## src/rtl/cam_init_sequencer.sv

```systemverilog
// ---------------------------------------------------------------------------
// cam_init_sequencer
//
// Power-up and configuration sequencer for an OV7670 camera. Walks the camera
// PWDN / RESET# pins through timed phases, fires a single-cycle start into
// cam_config, then waits for cam_config's done level to rise. A config timeout
// triggers a full power cycle and another attempt, up to MAX_RETRIES extra
// attempts, after which the block parks in an error state with the camera
// powered down. cam_ready gates the downstream capture / VGA path.
//
// Ports
//   clk               system clock
//   rst               synchronous reset, active-high
//   init_req          1-cycle request to (re)run the full sequence
//   done_cam_config   completion level from cam_config (rising edge counts)
//   start_cam_config  1-cycle start pulse to cam_config
//   cam_pwdn          camera PWDN pin (1 = powered down)
//   cam_rstn          camera RESET# pin (0 = held in reset)
//   init_busy         sequence in progress (power-down through config wait)
//   cam_ready         camera configured and usable
//   init_error        configuration failed on every attempt
//   retry_cnt         failed config attempts in the current sequence
//
// All outputs come straight from flops; each one is a decode of the next
// state, registered alongside the state itself.
// ---------------------------------------------------------------------------
module cam_init_sequencer #(
    parameter int PWDN_CYCLES    = 1000,
    parameter int RST_LOW_CYCLES = 1000,
    parameter int SETTLE_CYCLES  = 50000,
    parameter int CFG_TIMEOUT    = 2**22,
    parameter int MAX_RETRIES    = 3,
    parameter int AUTO_START     = 1,
    parameter int CNT_W          = 23
) (
    input  logic       clk,
    input  logic       rst,
    input  logic       init_req,
    input  logic       done_cam_config,
    output logic       start_cam_config,
    output logic       cam_pwdn,
    output logic       cam_rstn,
    output logic       init_busy,
    output logic       cam_ready,
    output logic       init_error,
    output logic [3:0] retry_cnt
);

    typedef enum logic [2:0] {
        S_IDLE,
        S_PWDN,
        S_RESET,
        S_SETTLE,
        S_START,
        S_WAIT_CFG,
        S_READY,
        S_ERROR
    } state_t;

    // Timer is loaded with N-1 on entry and the state exits when it reads 0,
    // so every timed state lasts exactly N cycles.
    localparam logic [CNT_W-1:0] PWDN_LOAD   = CNT_W'(PWDN_CYCLES - 1);
    localparam logic [CNT_W-1:0] RST_LOAD    = CNT_W'(RST_LOW_CYCLES - 1);
    localparam logic [CNT_W-1:0] SETTLE_LOAD = CNT_W'(SETTLE_CYCLES - 1);
    localparam logic [CNT_W-1:0] CFG_LOAD    = CNT_W'(CFG_TIMEOUT - 1);
    localparam logic [CNT_W-1:0] TIMER_ONE   = CNT_W'(1);
    localparam logic [3:0]       MAX_RETRY   = 4'(MAX_RETRIES);

    state_t           state_q, state_d;
    logic [CNT_W-1:0] timer_q, timer_d;
    logic [3:0]       retry_q, retry_d;
    logic             done_dly_q;

    logic             start_q, start_d;
    logic             pwdn_q, pwdn_d;
    logic             rstn_q, rstn_d;
    logic             busy_q, busy_d;
    logic             ready_q, ready_d;
    logic             error_q, error_d;

    logic             done_rise;
    logic             timer_zero;

    // done_dly_q tracks the input every cycle, so a level already high when
    // S_WAIT_CFG is entered never looks like a fresh completion.
    assign done_rise  = done_cam_config & ~done_dly_q;
    assign timer_zero = (timer_q == '0);

    // ---------------------------------------------------------------------
    // Next-state / timer / retry logic
    // ---------------------------------------------------------------------
    always_comb begin
        state_d = state_q;
        timer_d = timer_q;
        retry_d = retry_q;

        case (state_q)
            // S_IDLE is only ever reached through reset, so with AUTO_START
            // the sequence begins on the first cycle after reset releases.
            S_IDLE: begin
                if ((AUTO_START != 0) || init_req) begin
                    state_d = S_PWDN;
                    timer_d = PWDN_LOAD;
                    retry_d = '0;
                end
            end

            S_PWDN: begin
                if (timer_zero) begin
                    state_d = S_RESET;
                    timer_d = RST_LOAD;
                end else begin
                    timer_d = timer_q - TIMER_ONE;
                end
            end

            S_RESET: begin
                if (timer_zero) begin
                    state_d = S_SETTLE;
                    timer_d = SETTLE_LOAD;
                end else begin
                    timer_d = timer_q - TIMER_ONE;
                end
            end

            S_SETTLE: begin
                if (timer_zero) begin
                    state_d = S_START;
                    timer_d = '0;
                end else begin
                    timer_d = timer_q - TIMER_ONE;
                end
            end

            S_START: begin
                state_d = S_WAIT_CFG;
                timer_d = CFG_LOAD;
            end

            // A rise on the final timeout cycle still counts as success.
            S_WAIT_CFG: begin
                if (done_rise) begin
                    state_d = S_READY;
                    timer_d = '0;
                end else if (timer_zero) begin
                    if (retry_q < MAX_RETRY) begin
                        retry_d = retry_q + 4'd1;
                        state_d = S_PWDN;
                        timer_d = PWDN_LOAD;
                    end else begin
                        // retry_cnt saturates here and reports the final count.
                        state_d = S_ERROR;
                        timer_d = '0;
                    end
                end else begin
                    timer_d = timer_q - TIMER_ONE;
                end
            end

            S_READY, S_ERROR: begin
                if (init_req) begin
                    state_d = S_PWDN;
                    timer_d = PWDN_LOAD;
                    retry_d = '0;
                end
            end

            default: begin
                state_d = S_IDLE;
                timer_d = '0;
                retry_d = '0;
            end
        endcase
    end

    // ---------------------------------------------------------------------
    // Output decode of the next state; registered with the state so the
    // pins change on the same edge as the state transition.
    // ---------------------------------------------------------------------
    always_comb begin
        start_d = 1'b0;
        pwdn_d  = 1'b0;
        rstn_d  = 1'b1;
        busy_d  = 1'b0;
        ready_d = 1'b0;
        error_d = 1'b0;

        case (state_d)
            S_IDLE: begin
                pwdn_d = 1'b1;
                rstn_d = 1'b0;
            end
            S_PWDN: begin
                pwdn_d = 1'b1;
                rstn_d = 1'b0;
                busy_d = 1'b1;
            end
            S_RESET: begin
                rstn_d = 1'b0;
                busy_d = 1'b1;
            end
            S_SETTLE: begin
                busy_d = 1'b1;
            end
            S_START: begin
                busy_d  = 1'b1;
                start_d = 1'b1;
            end
            S_WAIT_CFG: begin
                busy_d = 1'b1;
            end
            S_READY: begin
                ready_d = 1'b1;
            end
            // A failed camera is left powered down and held in reset.
            S_ERROR: begin
                pwdn_d  = 1'b1;
                rstn_d  = 1'b0;
                error_d = 1'b1;
            end
            default: begin
                pwdn_d = 1'b1;
                rstn_d = 1'b0;
            end
        endcase
    end

    // ---------------------------------------------------------------------
    // State and output registers
    // ---------------------------------------------------------------------
    always_ff @(posedge clk) begin
        if (rst) begin
            state_q    <= S_IDLE;
            timer_q    <= '0;
            retry_q    <= '0;
            done_dly_q <= 1'b0;
            start_q    <= 1'b0;
            pwdn_q     <= 1'b1;
            rstn_q     <= 1'b0;
            busy_q     <= 1'b0;
            ready_q    <= 1'b0;
            error_q    <= 1'b0;
        end else begin
            state_q    <= state_d;
            timer_q    <= timer_d;
            retry_q    <= retry_d;
            done_dly_q <= done_cam_config;
            start_q    <= start_d;
            pwdn_q     <= pwdn_d;
            rstn_q     <= rstn_d;
            busy_q     <= busy_d;
            ready_q    <= ready_d;
            error_q    <= error_d;
        end
    end

    assign start_cam_config = start_q;
    assign cam_pwdn         = pwdn_q;
    assign cam_rstn         = rstn_q;
    assign init_busy        = busy_q;
    assign cam_ready        = ready_q;
    assign init_error       = error_q;
    assign retry_cnt        = retry_q;

endmodule

```

## config.mk

```make
export PLATFORM = asap7
export DESIGN_NAME = cam_init_sequencer
export DESIGN_NICKNAME = d
export VERILOG_FILES = /design/src/rtl/cam_init_sequencer.sv
export SDC_FILE = /design/constraint.sdc
export NUM_CORES = 1
export LEC_CHECK = 0
export ABC_AREA = 1
export BUFFER_PORTS_ARGS = -buffer_cell BUFx2_ASAP7_75t_R
export CELL_PAD_IN_SITES_DETAIL_PLACEMENT = 1
export CELL_PAD_IN_SITES_GLOBAL_PLACEMENT = 1
export CORE_ASPECT_RATIO = 0.5
export CORE_MARGIN = 1
export CORE_UTILIZATION = 30
export CORNER = WC
export CTS_CLUSTER_SIZE = 14
export DETAILED_ROUTE_END_ITERATION = 10
export PLACE_DENSITY = 0.62
export SETUP_SLACK_MARGIN = 2.0
export SYNTH_ARGS = -nofsm -noshare
export SYNTH_HDL_FRONTEND = slang
export SYNTH_SLANG_ARGS = --single-unit
```

## constraint.sdc

```tcl
# times in ps, capacitances in fF
create_clock -name clk -period 540 [get_ports clk]
set_input_delay 27 -clock clk [delete_from_list [all_inputs] [get_ports clk]]
set_output_delay 27 -clock clk [all_outputs]
set_load 1 [all_outputs]
```

==> impl_metrics.yaml <==
placement:
  dpl_cell_area_um2: 37.2
  gp_routability_congestion: 0.554
  io_buffers: 13
  hpwl_um: 507
worst_setup_path:
  ff2ff_setup_slack_ps: 49
  r2r-end: "cam_pwdn$_SDFF_PP1_"
  cp-start-kind: "flop"
  worstPathRequired_ps: 607
  endpoint_kind: "flop"
  timing.critical_path.from: "timer_q[2]$_SDFFE_PP0P_"
  r2r_start: "timer_q[2]$_SDFFE_PP0P_"
  crit_end: "cam_pwdn$_SDFF_PP1_"
  cp_max_fo: 7
  cp.arrival_ps: 558
  path_class: "flop to flop"
  reg2reg_depth: 10
sta:
  finalSetupViolations: 0
  hold_violations: 0
  min_period_ps: 491
  clock-skew-final_ps: 5.79
  slew_headroom: 0.467
  rsz0062_at_grt: "no"
  slew_violations: 0
  fmax_ghz: 2.04
  setup_tns_ps: 0
  worst_pin_slew_ps: 171
  fin_crit_sh: 0.910
floorplanning:
  core_area_um2: 115
  die_h_um: 9.64
  die_w_um: 17.3
  pin_count: 14
  dieArea_um2: 167
  initial_core_util: 0.304
  num_rows: 28
finish:
  n_antenna_cell: 0
  nets: 310
  final_util: 0.333
  design_area_um2: 38.3
  syn_to_final_growth_pct: 9.37
  final_cell_mix: "DFFHQNx1 (37), INVx1 (36), NAND2x1 (27), BUFx2 (27), NOR2x1 (23)"
  layout_commonest_cell: "DFFHQNx1"
  drive_gt1_frac: 0.316
hold_path:
  hold_start: "rst"
  holdPathStages: 3
  hold_class: "input port to flop"
cts:
  htreeDepth: 2
  clkLatencyLatePin_ps: 82
  cts_setup_buffers: 0
  cts_inserted_buffers: 5
  cts.sinks: 37
  cts_buffer_depth: 2
  clk_pin_slew_ps: 37
  cts_resized: 0
  cts-root-buf: "BUFx4"
  tritoncts: "done"
grt:
  track_usage: 0.0515
  grt_max_degree: 16
  grt_pass1_vias: 2350
  grt_pass1_wl_um: 1090
  overflow: 0
power_and_ir_drop:
  combinationalPowerShare: 0.206
  clockPowerShare: 0.304
  p_switching_uw: 41.3
  leakagePower_uw: 0.486
  p_seq_frac: 0.490
  peakVddDrop_mv: 1.16
  p_int_uw: 100
  p_sw_frac: 0.291
  power.total_uw: 142
  powerDensity_nw_per_um2: 3700
drt:
  wl_m4_um: 21
  vias: 2342
  first_pass_iters: 2
  viasPerCell: 6.45
  route.m3.wl_um: 328
  m2Wirelength_um: 295
  drt_iter0_drc: 24
  finalWirelength_um: 658
  routedWlPerCell_um: 1.81
  ant_nets: 0
  drc: 0
synth:
  synth.cell_area_um2: 35.0
  synth_cell_types: 28
  seq_area_frac_synth: 0.308
  synth_cells: 287
  synth.avg_cell_area_um2: 0.122
  ys_ff_latch: 37
  netlist.area_leader.share: 0.308
  ys_warn_count: 1
  syn-num-nets: 291
  synth_area_leaders: "DFFHQNx1 (31%), NAND2x1 (6.7%), AOI21x1 (6.0%), NOR2x1 (5.7%), AO21x1 (5.5%)"
  yosysTopAreaCell: "DFFHQNx1"
job:
  maxCapViolCount: 0
run_status:
  status: "completed"
## how the worst min path moves through the flow
stage / end / slack, ps
3_3_place_gp: done_dly_q$_SDFF_PP0_ / 65
3_5_place_dp: done_dly_q$_SDFF_PP0_ / 66
2_1_floorplan: done_dly_q$_SDFF_PP0_ / 38
5_1_grt: timer_q[22]$_SDFFE_PP0P_ / 2
6_report: timer_q[22]$_SDFFE_PP0P_ / 2
4_1_cts: timer_q[22]$_SDFFE_PP0P_ / 2
## cell families (layout without fill, tap and decap cells)
kind of cell | Yosys count | after routing | share of synthesized area
xor+xnor | 5 | 5 | 0.0229
compound gates | 81 | 81 | 0.269
buf+inv | 55 | 75 | 0.0866
simple gates | 109 | 109 | 0.313
flops | 37 | 37 | 0.308
## registers in the layout, indices dropped and copies added (netlist names)
| signal | count |
|---|---|
| timer_q | 23 |
| retry_cnt | 4 |
| state_q | 3 |
| cam_pwdn | 1 |
| cam_ready | 1 |
| cam_rstn | 1 |
| done_dly_q | 1 |
| init_busy | 1 |
| init_error | 1 |
| start_cam_config | 1 |
## synth_stat cells, drive strengths merged
master,count
AND3,10
OA211,5
AO21,22
AOI221,9
AOI21,18
XNOR2,5
AND4,1
NOR3,2
NOR2,28
OA21,12
BUF,15
OR2,1
NAND3,4
AND2,24
OAI21,15
DFFHQN,37
INV,40
NAND2,33
OR3,6
## worst max-delay path, stage by stage, from the launching register on
cell,delay [ps]
DFFHQNx1,110
NAND2x2,38
NOR2x2,30
NAND2x2,36
NOR2x2,41
AND2x4,50
AOI21x1,42
AND2x2,44
NAND2x1,14
OAI21x1,28
OR2x6,41
## stage by stage
stage / instances / hold WS, ps / setup slack [ps]
finish: 363 / 2.14 / 48.8
global route: 363 / 1.59 / 27.8
CTS: 363 / 1.70 / 44.5
detailed placement: 352 / 65.7 / 41.8
global placement: 352 / 65.4 / 55.3
floorplan: 287 / 38.0 / 76.1
## power by group through the flow
| stage | Sequential [uW] | Combinational, uW | Clock (uW) |
|---|---|---|---|
| floorplan | 71.3 | 26.6 | 0 |
| global route | 69.6 | 30.7 | 46.2 |
| global placement | 71.9 | 28.8 | 0 |
| detailed placement | 72.0 | 29.0 | 0 |
| finish | 69.4 | 29.2 | 43.2 |
| CTS | 69.4 | 29.3 | 44.2 |
## cell type report
cell class,instances,area [um2]
Inverter,40,1.85
Fill cell,664,76.8
Multi-Input combinational cell,195,21.2
Clock inverter,2,0.146
Tap cell,56,1.63
Sequential cell,37,10.8
Timing Repair Buffer,27,1.97
Clock buffer,6,0.714
## per-layer routing
layer | up-vias | part of all wire | global-route usage
M4 | 12 | 0.032 | 0.0131
M2 | 1307 | 0.45 | 0.112
M7 | - | 0 | 0
M3 | 52 | 0.50 | 0.110
M5 | 0 | 0.021 | 0.0130
M1 | 971 | - | -
M6 | 0 | 0 | 0
## what timing repair did
action                                  4_1_cts  5_1_grt
endpoints found under the setup margin        0        0
endpoints found under the hold margin         8        0
hold buffers                                  3        0
No activity file was read; power rests on OpenSTA's default activity.
